`config.mk`:
```
export PLATFORM = ihp-sg13g2
export DESIGN_NAME = cfm_poller
export DESIGN_NICKNAME = d
export VERILOG_FILES = /design/src/rtl/cfm_poller.sv
export SDC_FILE = /design/constraint.sdc
export NUM_CORES = 1
export LEC_CHECK = 0
export ABC_AREA = 0
export BUFFER_PORTS_ARGS = -buffer_cell sg13g2_buf_2
export CAP_MARGIN = 20
export CORE_UTILIZATION = 59
export CTS_BUF_LIST = sg13g2_buf_8
export CTS_CLUSTER_DIAMETER = 60
export DETAILED_ROUTE_END_ITERATION = 10
export PLACE_DENSITY = 0.83
export SLEW_MARGIN = 5
export SYNTH_ARGS = -nofsm -noshare
export SYNTH_HDL_FRONTEND = slang
export SYNTH_SLANG_ARGS = --single-unit
```
`constraint.sdc`:
```
create_clock -name clk -period 1.41 [get_ports clk]
set_input_delay 0 -clock clk [delete_from_list [all_inputs] [get_ports clk]]
set_output_delay 0 -clock clk [all_outputs]
set_load 0.05 [all_outputs]
```
`src/rtl/cfm_poller.sv`:
```
// ---------------------------------------------------------------------------
// cfm_poller
//
// CFM-side initiator for the LCB RS485 link. When started, it sends a single
// 8N1 request byte with half-duplex direction control. It then collects an
// ANS_LEN-byte answer frame from the UART_RX byte stream and writes each byte
// into an external answer RAM. The block finishes with either a done pulse or
// a timeout pulse.
//
// Optional feature macro: CFM_POLLER_CHECKSUM_EN
//   When defined, the chk_err output is present. It is set together with done
//   when the XOR of all answer bytes is not 0x00, and it is cleared on the next
//   accepted start.
//
// Handshake semantics:
//   start/cmd  - single-cycle request. It is accepted only while busy=0.
//                cmd is captured on the accepted cycle. A start that arrives
//                while busy=1 is dropped, with no queueing.
//   rx_valid   - single-cycle strobe with no backpressure. It is used only in
//                RX_WAIT. A strobe in any other state (including the local
//                echo while dirTX=1) is discarded.
//
// Ports:
//   clk, rst          clock, synchronous active-high reset
//   start, cmd        request pulse and request byte
//   rx_valid, rx_data answer byte stream from UART_RX
//   tx                serial request line (idle high)
//   dirTX, dirRX      RS485 driver / receiver enables (dirRX = ~dirTX)
//   ans_we/addr/data  answer RAM write port
//   busy              high in every state except IDLE
//   done, timeout     single-cycle completion pulses
//   chk_err           (CFM_POLLER_CHECKSUM_EN only) frame XOR check failed
// ---------------------------------------------------------------------------
module cfm_poller #(
    parameter int BAUD_DIV   = 16,
    parameter int ANS_LEN    = 32,
    parameter int ADDR_W     = 5,
    parameter int GUARD_BITS = 2,
    parameter int TIMEOUT    = 4096
) (
    input  logic              clk,
    input  logic              rst,
    input  logic              start,
    input  logic [7:0]        cmd,
    input  logic              rx_valid,
    input  logic [7:0]        rx_data,
    output logic              tx,
    output logic              dirTX,
    output logic              dirRX,
    output logic              ans_we,
    output logic [ADDR_W-1:0] ans_addr,
    output logic [7:0]        ans_data,
    output logic              busy,
    output logic              done,
    output logic              timeout
`ifdef CFM_POLLER_CHECKSUM_EN
    ,
    output logic              chk_err
`endif
);

    localparam int CNT_W   = ($clog2(BAUD_DIV) > 0) ? $clog2(BAUD_DIV) : 1;
    localparam int BIT_MAX = (GUARD_BITS > 10) ? GUARD_BITS : 10;
    localparam int BIT_W   = $clog2(BIT_MAX + 1);
    localparam int TMR_W   = ($clog2(TIMEOUT) > 0) ? $clog2(TIMEOUT) : 1;

    typedef enum logic [2:0] {
        IDLE    = 3'd0,
        PRE     = 3'd1,
        SHIFT   = 3'd2,
        GUARD   = 3'd3,
        RX_WAIT = 3'd4
    } state_t;

    state_t            state;
    logic [9:0]        frame_sr;   // {stop, cmd, start}, shifted out LSB first
    logic [CNT_W-1:0]  baud_cnt;
    logic [BIT_W-1:0]  bit_cnt;
    logic [ADDR_W-1:0] byte_idx;
    logic [TMR_W-1:0]  timer;
    logic              last_pend;  // final byte written this cycle, done follows
`ifdef CFM_POLLER_CHECKSUM_EN
    logic [7:0]        chk_acc;
`endif

    logic baud_end;
    assign baud_end = (baud_cnt == CNT_W'(BAUD_DIV - 1));

    // The receiver is enabled whenever the driver is off. dirRX is derived
    // from the registered dirTX, so the two can never be high together.
    assign dirRX = ~dirTX;

    always_ff @(posedge clk) begin
        if (rst) begin
            state     <= IDLE;
            frame_sr  <= '1;
            baud_cnt  <= '0;
            bit_cnt   <= '0;
            byte_idx  <= '0;
            timer     <= '0;
            last_pend <= 1'b0;
            tx        <= 1'b1;
            dirTX     <= 1'b0;
            ans_we    <= 1'b0;
            ans_addr  <= '0;
            ans_data  <= '0;
            busy      <= 1'b0;
            done      <= 1'b0;
            timeout   <= 1'b0;
`ifdef CFM_POLLER_CHECKSUM_EN
            chk_acc   <= '0;
            chk_err   <= 1'b0;
`endif
        end else begin
            // These outputs are single-cycle strobes.
            ans_we  <= 1'b0;
            done    <= 1'b0;
            timeout <= 1'b0;

            case (state)
                IDLE: begin
                    if (start) begin
                        frame_sr <= {1'b1, cmd, 1'b0};
                        state    <= PRE;
                        dirTX    <= 1'b1;
                        busy     <= 1'b1;
                        tx       <= 1'b1;
                        baud_cnt <= '0;
                        bit_cnt  <= '0;
                        ans_addr <= '0;
`ifdef CFM_POLLER_CHECKSUM_EN
                        chk_acc  <= '0;
                        chk_err  <= 1'b0;
`endif
                    end
                end

                // The driver is enabled and the line is held idle for one bit
                // time so the transceiver can settle before the start bit.
                PRE: begin
                    if (baud_end) begin
                        baud_cnt <= '0;
                        bit_cnt  <= '0;
                        tx       <= frame_sr[0];
                        frame_sr <= {1'b1, frame_sr[9:1]};
                        state    <= SHIFT;
                    end else begin
                        baud_cnt <= baud_cnt + 1'b1;
                    end
                end

                // bit_cnt is the index of the frame bit currently on tx
                // (0 = start bit, 9 = stop bit).
                SHIFT: begin
                    if (baud_end) begin
                        baud_cnt <= '0;
                        if (bit_cnt == BIT_W'(9)) begin
                            bit_cnt <= '0;
                            tx      <= 1'b1;
                            if (GUARD_BITS == 0) begin
                                state     <= RX_WAIT;
                                dirTX     <= 1'b0;
                                timer     <= '0;
                                byte_idx  <= '0;
                                last_pend <= 1'b0;
                            end else begin
                                state <= GUARD;
                            end
                        end else begin
                            tx       <= frame_sr[0];
                            frame_sr <= {1'b1, frame_sr[9:1]};
                            bit_cnt  <= bit_cnt + 1'b1;
                        end
                    end else begin
                        baud_cnt <= baud_cnt + 1'b1;
                    end
                end

                GUARD: begin
                    if (baud_end) begin
                        baud_cnt <= '0;
                        if (bit_cnt == BIT_W'(GUARD_BITS - 1)) begin
                            bit_cnt   <= '0;
                            state     <= RX_WAIT;
                            dirTX     <= 1'b0;
                            timer     <= '0;
                            byte_idx  <= '0;
                            last_pend <= 1'b0;
                        end else begin
                            bit_cnt <= bit_cnt + 1'b1;
                        end
                    end else begin
                        baud_cnt <= baud_cnt + 1'b1;
                    end
                end

                // rx_valid takes priority over timer expiry. A byte that lands
                // on the last timer cycle is still accepted.
                RX_WAIT: begin
                    if (last_pend) begin
                        last_pend <= 1'b0;
                        done      <= 1'b1;
                        busy      <= 1'b0;
                        state     <= IDLE;
`ifdef CFM_POLLER_CHECKSUM_EN
                        chk_err   <= |chk_acc;
`endif
                    end else if (rx_valid) begin
                        ans_we   <= 1'b1;
                        ans_addr <= byte_idx;
                        ans_data <= rx_data;
                        timer    <= '0;
                        byte_idx <= byte_idx + 1'b1;
`ifdef CFM_POLLER_CHECKSUM_EN
                        chk_acc  <= chk_acc ^ rx_data;
`endif
                        if (byte_idx == ADDR_W'(ANS_LEN - 1)) begin
                            last_pend <= 1'b1;
                        end
                    end else if (timer == TMR_W'(TIMEOUT - 1)) begin
                        timeout <= 1'b1;
                        busy    <= 1'b0;
                        state   <= IDLE;
                    end else begin
                        timer <= timer + 1'b1;
                    end
                end

                default: begin
                    state <= IDLE;
                    busy  <= 1'b0;
                    dirTX <= 1'b0;
                    tx    <= 1'b1;
                end
            endcase
        end
    end

endmodule
```
=== Word-level counts from Yosys, hierarchy flattened ===
Index checks and enable logic that the tools add are counted.
W data, S select, Z words.

* Logic and storage cells: 128
* Register bits after elaboration: 58
* Output and inout port bits: 20
* Bits of input ports: 20

* Add/sub/neg operators: 4
* Reductions and logical operators: 24
* Bitwise operators: 6
* Muxes and demuxes: 58
* Equality and inequality tests: 21

{| class="wikitable"
|+ Operator list
! operator !! count
|-
| $mux W12 || 5
|-
| $mux W10 || 4
|-
| $mux W5 || 7
|-
| $pmux W10 S3 || 1
|-
| $mux W4 || 7
|-
| $mux W3 || 9
|-
| $pmux W12 S2 || 1
|-
| $pmux W5 S2 || 2
|-
| $reduce_and A5 Y1 || 4
|-
| $ne A2 B2 Y1 const B || 9
|-
| $pmux W4 S4 || 1
|-
| $reduce_and A4 Y1 || 4
|-
| $mux W1 || 15
|-
| $pmux W3 S5 || 1
|-
| $add A12 B1 Y12 const B || 1
|-
| $eq A12 B12 Y1 const B || 1
|-
| $ne A3 B3 Y1 const B || 3
|-
| $reduce_or A3 Y1 || 3
|-
| $add A4 B1 Y4 const B || 2
|-
| $eq A4 B4 Y1 const B || 2
|-
| $pmux W4 S2 || 1
|-
| $reduce_and A8 Y1 || 1
|-
| $eq A3 B2 Y1 const B || 2
|-
| $not A1 Y1 || 6
|-
| 16 further kinds || 21
|}

=== Longest topological paths before layout ===
Gate-level depths: netlist of run 1.

* Word-level depth: 5
* Depth in mapped cells: 8
* Depth with buffers taken out: 5

=== Least setup slack after synthesis of run 1 ===
No wires, ideal clock.

* Path kind: reg2reg
* Start: register baud_cnt[0]
* End: register timer[10]
* Stages on the path, launching flop included: 8
* Library setup time: 0.138 ns
* Arrival: 1.042 ns
* Path slack: 0.230 ns
* Clock period less this slack: 1.180 ns
* Data required time: 1.272 ns
* Cell sequence: dfrbpq_1 and4_1 buf_8 and4_1 buf_8 a21o_2 nand3_1 a221oi_1

* Longest elaborated chain between the ends: 3

{| class="wikitable"
|+ Ends and longest elaborated chain
! element !! line !! source
|-
| start: declaration || 77 || <nowiki>logic [CNT_W-1:0] baud_cnt;</nowiki>
|-
| start signal: assignment || 148 || <nowiki>baud_cnt <= baud_cnt + 1'b1;</nowiki>
|-
| start signal: assignment || 175 || <nowiki>baud_cnt <= baud_cnt + 1'b1;</nowiki>
|-
| start signal: assignment || 193 || <nowiki>baud_cnt <= baud_cnt + 1'b1;</nowiki>
|-
| $eq A4 B4 Y1 || 87 || <nowiki>assign baud_end = (baud_cnt == CNT_W'(BAUD_DIV - 1));</nowiki>
|-
| $ne A2 B2 Y1 (no source line) || - ||
|-
| $reduce_and A5 Y1 (no source line) || - ||
|-
| end signal: assignment || 225 || <nowiki>timer <= timer + 1'b1;</nowiki>
|-
| end: declaration || 80 || <nowiki>logic [TMR_W-1:0] timer;</nowiki>
|}

Every way passes these cells.
A chain may end at the register's enable or synchronous reset.

=== Worst setup path in the final report of run 1 ===
* Start: register baud_cnt[0]
* End: register timer[8]

Same word-level chain as after synthesis.

==> impl_summary.log, run 1 <==
[metrics] share of the synthesized area in compound gates (AO/OA/AOI/OAI): 13.5%
[metrics] final design instance area without fill: 6970 sq um
[metrics] overall power after layout: 3.78 mW
[metrics] Critical R2R Launch: baud_cnt[0]
[metrics] Req. time, crit path: 1510 ps
[metrics] overflow left after global routing: 0
[metrics] Critical Path Start Type: flip-flop
[metrics] largest net degree at the start of global routing: 17
[metrics] area of the placeable core: 9160 sq um
[metrics] max-slew headroom at the worst pin: 89.8%
[metrics] initial core utilization: 61.3%
[metrics] distinct cell type count after synthesis: 32
[metrics] buffer levels on the longest clock path: 2
[metrics] clock tree sinks: 57
[metrics] growth of design area from synthesis to finish: 23.9%
[metrics] final weighted congestion in routability-driven placement: 0.501
[metrics] Worst IR Drop VDD: 5.80 mV
[metrics] hold depth: 3
[metrics] Inst Count DP: 454
[metrics] Avg WL per Cell: 20.6 um
[metrics] Worst Max-Slew Pin Slew: 256 ps
[metrics] Residual DRC: 0
[metrics] via count of the first global-routing pass: 2,844
[metrics] Register-to-Register Path Depth: 6
[metrics] maxcap violations: 0
[metrics] dominant combinational cell family by area after synthesis: simple AND/OR/NAND/NOR gates
[metrics] vias after detailed routing: 2,849
[metrics] final hold violation count: 0
[metrics] Setup Crit Path Kind: flip-flop to flip-flop
[metrics] H-tree depth: 4
[metrics] max-slew violation count: 0
[metrics] Syn. warnings: 1
[metrics] setup slack of the worst register-to-register path: 100 ps
[metrics] clock latency at the later pin of the worst-skew pair: 220 ps
[metrics] remaining antenna violation count after routing: 0
[metrics] Metal4 Wirelength: 380 um
[metrics] first drt pass iteration count: 4
[metrics] detailed-placement wirelength estimate: 7300 um
[metrics] crit path max fanout: 7
[metrics] mux contribution to synthesized area: 3.62%
[metrics] Num CTS Buffers: 17
[metrics] clock tree skew after final layout: 4.18 ps
[metrics] antenna diode instance count: 0
[metrics] number of instances in the synthesized netlist: 354
[metrics] number of placed I/O pins: 40
[metrics] clock tree from TritonCTS: done
[metrics] xor/xnor share of the synthesized area: 0.775%
[metrics] number of max-fanout violations in the final report: 1
[metrics] well tap count: 0
[metrics] standard cell area after detailed placement: 6360 sq um
[metrics] time the final worst path needs with I/O delays and setup: 1310 ps
[metrics] final setup margin: 102 ps
[metrics] Seq cells post-synth: 57
[metrics] run status: finished, violations left
[metrics] post-synthesis share of cell area spent on and, or, nand and nor gates: 27.1%
[metrics] final layout net count: 503
[metrics] reported leakage power: 178 nW
[metrics] total wire length: 10,100 um
[metrics] setup repair after global routing missed its margin: no
[metrics] power density relative to cell area: 542 nW/um^2
[metrics] average cell area after synthesis: 15.9 sq um
[metrics] Cell Count, Final, Fillers Out: 488
[metrics] count of standard-cell rows: 25
[metrics] worst min-delay path class: input pin to flip-flop
[metrics] destination of the worst hold path: timeout
[metrics] crit path capture type: flip-flop
[metrics] Tcrit/Tclk final: 92.7%
[metrics] per-cell via count in the routed design: 5.84
[metrics] max frequency: 0.765 GHz
[metrics] first-pass GRT wire length: 16,600 um
[metrics] Post-Synthesis Cell Area: 5620 sq um
[metrics] gr usage total: 8.33%
[metrics] number of design-rule violations left by the first detailed-router iteration: 277
[metrics] clock root buffer master: sg13g2_buf_8
[metrics] top routing layer in use: Metal5
[metrics] fraction of layout cells with a size suffix above 1: 13.7%
[metrics] die width: 133 um
[metrics] violations in the final reports: fanout limit
[metrics] sum of Metal3 wire segment lengths after detailed routing: 4400 um
[metrics] # port buffers: 39
[metrics] length of routed wiring on Metal2: 5260 um
[metrics] signal arrival time at the worst endpoint: 1410 ps
[metrics] R2R Path End: timer[8]
[metrics] Reg clk slew, reported paths: 30 ps
[metrics] initial antenna violation count: 0
[metrics] pre-CTS setup slack: 141 ps
[metrics] worst hold path startpoint: rx_valid
[metrics] area of the die: 17,600 sq um
[metrics] final core utilization: 76.0%
[metrics] post-route worst hold slack: 65.7 ps
[metrics] Total Neg Setup Slack: 0 ps
[metrics] register area share after synthesis: 49.7%
[metrics] setup violators final: 0
[metrics] Die Ht: 133 um
==> kinds of logic (layout without fill, tap and decap cells) <==
logic type                Yosys count  after routing
buffers and inverters              35            113
DFF                                57             57
AOI/OAI and AO/OA                  78             78
other                               1             57
muxes                              11             11
and+or+nand+nor                   169            169
xor gates and xnor gates            3              3
==> cell type report <==
cell class / count / area (sq um)
clock inverters: 7 / 38.1
clock buffers: 17 / 401
fillers: 398 / 2200
inverters: 14 / 76.2
repair buffers: 75 / 711
multi-input cells: 261 / 2530
flip-flops and latches: 57 / 2790
tie cells: 57 / 414
==> worst max-delay path by stage <==
stage,start,to,slack (ps),depth (start not counted)
CTS,state[1],frame_sr[2],100,8
global placement,baud_cnt[0],timer[8],170,6
finish,baud_cnt[0],timer[8],100,6
global route,state[0],timer[6],0.6,5
floorplan,baud_cnt[0],timer[10],230,7
detailed placement,bit_cnt[3],frame_sr[3],140,7
==> registers in the layout (all words and copies together) (netlist names), 3 cells and up <==
name      flops
byte_idx      5
state         3
baud_cnt      4
bit_cnt       4
ans_addr      5
ans_data      8
timer        12
frame_sr      9
==> Yosys cell counts (all sizes together) <==
master	instances	area, sq um
tiehi	1	7.26
and2	13	118
buf	21	216
a22oi	11	119
nor4	2	21.8
or4	1	14.5
a21oi	47	437
nand2	39	283
and3	7	88.9
nand2b	15	136
inv	14	76.2
nand3	21	191
nor2	21	152
nor2b	11	107
or2	5	45.4
and4	6	87.1
xor2	2	29.0
a21o	1	14.5
nand4	9	98.0
o21ai	16	145
xnor2	1	14.5
dfrbpq	57	2790
a221oi	3	43.5
mux2	11	203
nand3b	2	25.4
nor3	17	154
==> critical path, stage by stage, from the launching register on <==
cell,delay [ps]
sg13g2_dfrbpq_1,240
sg13g2_and4_1,200
sg13g2_and4_1,270
sg13g2_a21oi_2,170
sg13g2_buf_1,140
sg13g2_a22oi_1,110
sg13g2_a21oi_1,60
==> layer usage <==
metal	global-route usage, %	vias to the layer above
Metal1	-	1487
Metal2	21.5	1284
Metal3	12.9	71
Metal4	0	7
Metal5	0	-
==> placed cells by master, fill, tap and decap left out, types with 11 or more instances in the layout <==
cell type / Yosys / layout
sg13g2_a21oi_1: 45 / 45
sg13g2_a22oi_1: 11 / 11
sg13g2_and2_1: 13 / 13
sg13g2_buf_1: 11 / 23
sg13g2_buf_2: 5 / 42
sg13g2_buf_8: 2 / 17
sg13g2_dfrbpq_1: 57 / 57
sg13g2_inv_1: 14 / 21
sg13g2_nand2_1: 39 / 39
sg13g2_nand2b_1: 15 / 15
sg13g2_nand3_1: 21 / 21
sg13g2_nor2_1: 21 / 21
sg13g2_nor3_1: 17 / 17
sg13g2_o21ai_1: 16 / 16
sg13g2_tiehi: 1 / 57
==> report_power, final <==
group | switching, mW | internal, mW | total (mW)
registers | 0.0139 | 2.20 | 2.21
logic | 0.110 | 0.0875 | 0.198
clock network | 0.483 | 0.889 | 1.37
==> what timing repair did <==
action | in CTS | in global routing
gates resized for setup | 0 | 2
setup endpoints to repair | 0 | 2
setup buffers | 0 | 0
hold buffers | 10 | 0
hold endpoints to repair | 11 | 0
(Power assumes the default switching activity.)
==> run 2, diff against run 1 <==
Settings changed: CELL_PAD_IN_SITES_DETAIL_PLACEMENT from default to 0, CELL_PAD_IN_SITES_GLOBAL_PLACEMENT from default to 1, CORE_UTILIZATION 59 to 47, PLACE_DENSITY 0.83 to default, PLACE_DENSITY_LB_ADDON from default to 0.1, REMOVE_ABC_BUFFERS from default to 1.
==> impl_summary.log, run 2 (same netlist as run 1, synthesis figures left out) <==
[metrics] run status: finished, violations left
[metrics] violations in the final reports: fanout limit
[metrics] well tap count: 0 (unchanged)
[metrics] destination of the worst hold path: baud_cnt[0]
[metrics] gr usage total: 6.81% (-1.5 points)
[metrics] clock tree from TritonCTS: done
[metrics] Req. time, crit path: 1500 ps (about the same)
[metrics] registers with the most flip-flops: timer: 12 flops, frame_sr: 9 flops, ans_data: 8 flops
[metrics] Critical R2R Launch: bit_cnt[0]
[metrics] worst min-delay path class: input pin to flip-flop
[metrics] reported leakage power: 316 nW (+78%)
[metrics] Internal Power: 3.17 mW (about the same)
[metrics] clock latency at the later pin of the worst-skew pair: 220 ps (about the same)
[metrics] clock share of power: 36.4% (about the same)
[metrics] Reg clk slew, reported paths: 30 ps (about the same)
[metrics] Residual DRC: 0 (unchanged)
[metrics] Worst path max stage delay: 270 ps (about the same)
[metrics] GR Layer Usage Metal2: 17.0% (-4.5 points)
[metrics] setup violators final: 0 (unchanged)
[metrics] Worst Max-Slew Pin Slew: 252 ps (-4.34 ps)
[metrics] Metal4 Wirelength: 228 um (-40%)
[metrics] Die Ht: 144 um (+8.9%)
[metrics] switching power total: 0.611 mW (+0.79%)
[metrics] sequential share of power: 58.4% (about the same)
[metrics] setup slack of the worst register-to-register path: 90 ps (about the same)
[metrics] via count of the first global-routing pass: 2,792 (-1.8%)
[metrics] worst hold path startpoint: rst
[metrics] buffer levels on the longest clock path: 2 (unchanged)
[metrics] Worst IR Drop VDD: 7.44 mV (+28%)
[metrics] count of standard-cell rows: 28 (+12%)
[metrics] fraction of Metal3 tracks used by global routing: 11.0% (-1.9 points)
[metrics] total wire length: 10,000 um (-0.65%)
[metrics] Register-to-Register Path Depth: 6 (unchanged)
[metrics] Avg WL per Cell: 20.3 um (-1.5%)
[metrics] time the final worst path needs with I/O delays and setup: 1320 ps (+13.5 ps)
[metrics] overall power after layout: 3.78 mW (+0.14%)
[metrics] Tcrit/Tclk final: 93.7% (+0.96 points)
[metrics] number of max-fanout violations in the final report: 1 (unchanged)
[metrics] final setup margin: 89.0 ps (-13.5 ps)
[metrics] max-slew violation count: 0 (unchanged)
[metrics] final weighted congestion in routability-driven placement: 0.472 (-5.8%)
[metrics] number of filler cells placed in the layout: 634 (+59%)
[metrics] Num CTS Buffers: 17 (unchanged)
[metrics] remaining antenna violation count after routing: 0 (unchanged)
[metrics] H-tree depth: 4 (unchanged)
[metrics] vias after detailed routing: 2,754 (-3.3%)
[metrics] first-pass GRT wire length: 16,400 um (-1.1%)
[metrics] crit path capture type: flip-flop
[metrics] growth of design area from synthesis to finish: 24.3%
[metrics] detailed-placement wirelength estimate: 7630 um (+4.5%)
[metrics] sum of Metal3 wire segment lengths after detailed routing: 4440 um (+0.98%)
[metrics] die width: 144 um (+8.9%)
[metrics] antenna diode instance count: 0 (unchanged)
[metrics] power density relative to cell area: 542 nW/um^2 (-0.15%)
[metrics] initial antenna violation count: 0 (unchanged)
[metrics] switching share of power: 16.2% (+0.10 points)
[metrics] layer with the highest usage after global routing: Metal2
[metrics] number of placed I/O pins: 40 (unchanged)
[metrics] number of flip-flops in the largest register: 12 (unchanged)
[metrics] Inst Count DP: 457 (+0.66%)
[metrics] largest net degree at the start of global routing: 17 (unchanged)
[metrics] combined buffer and inverter count along the critical path: 1 (unchanged)
[metrics] signal arrival time at the worst endpoint: 1410 ps (about the same)
[metrics] commonest non-fill, non-tap cells in the layout: 57 x sg13g2_dfrbpq_1, 57 x sg13g2_tiehi, 45 x sg13g2_a21oi_1
[metrics] number of design-rule violations left by the first detailed-router iteration: 154 (-44%)
[metrics] final hold violation count: 0 (unchanged)
[metrics] max frequency: 0.757 GHz (-1.0%)
[metrics] worst path cell trace: nor2b_2 > and4_1 > a21oi_2 > buf_1 > o21ai_1 > a21oi_1
[metrics] standard cell with the maximum stage delay on the critical path: sg13g2_and4_1
[metrics] standard cell area after detailed placement: 6380 sq um (+0.37%)
[metrics] Setup Crit Path Kind: flip-flop to flip-flop
[metrics] fraction of layout cells with a size suffix above 1: 13.8% (+0.092 points)
[metrics] initial core utilization: 48.7% (-13 points)
[metrics] crit path max fanout: 8 (+1)
[metrics] area of the die: 20,800 sq um (+19%)
[metrics] clock root buffer master: sg13g2_buf_8
[metrics] # port buffers: 39 (unchanged)
[metrics] R2R Path End: timer[5]
[metrics] largest register by flop count: timer
[metrics] per-cell via count in the routed design: 5.60 (-4.1%)
[metrics] final design instance area without fill: 6990 sq um (+0.29%)
[metrics] clock tree sinks: 57 (unchanged)
[metrics] Cell Count, Final, Fillers Out: 492 (+0.82%)
[metrics] hold depth: 2 (-1)
[metrics] final layout net count: 507 (+0.80%)
[metrics] Critical Path Start Type: flip-flop
[metrics] first drt pass iteration count: 4 (unchanged)
[metrics] Metal4 Track Usage GR: 0% (unchanged)
[metrics] overflow left after global routing: 0 (unchanged)
[metrics] Sequential Area: 2790 sq um (unchanged)
[metrics] clock tree skew after final layout: 5.06 ps (+0.880 ps)
[metrics] pre-CTS setup slack: 105 ps (-35.4 ps)
[metrics] multi-input combinational cell area: 2530 sq um (-0.14%)
[metrics] setup repair after global routing missed its margin: yes
[metrics] portion of total power attributed to combinational logic: 5.2% (about the same)
[metrics] maxcap violations: 0 (unchanged)
[metrics] area of the placeable core: 11,500 sq um (+26%)
[metrics] max-slew headroom at the worst pin: 89.9% (+0.17 points)
[metrics] length of routed wiring on Metal2: 5330 um (+1.3%)
[metrics] cell family with the largest share of critical-path delay: simple AND/OR/NAND/NOR gates
==> run 2: cell count changes in the layout (fill, tap and decap cells not counted) <==
cell                  previous run  this run
sg13g2_buf_1                    23        26
sg13g2_nor2b_2                   3         2
sg13g2_buf_2                    42        44
sg13g2_nor2b_1                   8         9
sg13g2_dlygate4sd3_1            10         9
==> run 2: worst register-to-register path, stage by stage (launching register included) <==
cell             delay, ps
sg13g2_dfrbpq_1        240
sg13g2_nor2b_2         200
sg13g2_and4_1          270
sg13g2_a21oi_2         100
sg13g2_buf_1           170
sg13g2_o21ai_1         130
sg13g2_a21oi_1          90
==> run 2: per-stage QoR <==
step                TNS, ps  hold slack, ps  util, %
detailed placement        0             173     55.3
global route          -1.88            10.9     60.6
CTS                       0            10.6     60.4
floorplan              -118            52.7        -
finish                    0            4.53     60.6
global placement          0             171     55.3
==> run 2: what timing repair did <==
action,CTS,global route
hold buffers,9,0
hold endpoints to repair,9,0
setup buffers,0,2
endpoints found under the setup margin,0,4
resized for setup,0,2
==> run 2: metal layers <==
layer / part of all wire [%] / vias up
Metal5: 0.060 / -
Metal4: 2.3 / 2
Metal3: 44 / 45
Metal2: 53 / 1209
Metal1: - / 1498
==> run 2: worst max-delay path by stage <==
| stage | start | to | slack [ps] | cells past startpoint |
|---|---|---|---|---|
| after global routing | state[0] | frame_sr[8] | -2 | 7 |
| after floorplan | state[2] | frame_sr[0] | -30 | 5 |
| after global placement | baud_cnt[0] | frame_sr[8] | 90 | 6 |
| final | bit_cnt[0] | timer[5] | 90 | 6 |
| after detailed placement | bit_cnt[0] | timer[5] | 110 | 6 |
| after CTS | baud_cnt[0] | frame_sr[8] | 90 | 6 |
==> run 2: power groups by stage <==
stage | clock [mW] | combinational (mW) | sequential, mW
2_1_floorplan | 0 | 0.104 | 2.23
3_3_place_gp | 0 | 0.179 | 2.23
3_5_place_dp | 0 | 0.181 | 2.23
4_1_cts | 1.40 | 0.196 | 2.21
5_1_grt | 1.48 | 0.220 | 2.21
6_report | 1.38 | 0.199 | 2.21
==> run 2: cell type report <==
cell class                 count  area share (%)
sequential                    57            40.0
multi-input combinational    261            36.2
timing repair buffer          79            10.5
tie                           57            5.92
clock buffer                  17            5.74
inverter                      14            1.09
clock inverter                 7           0.545
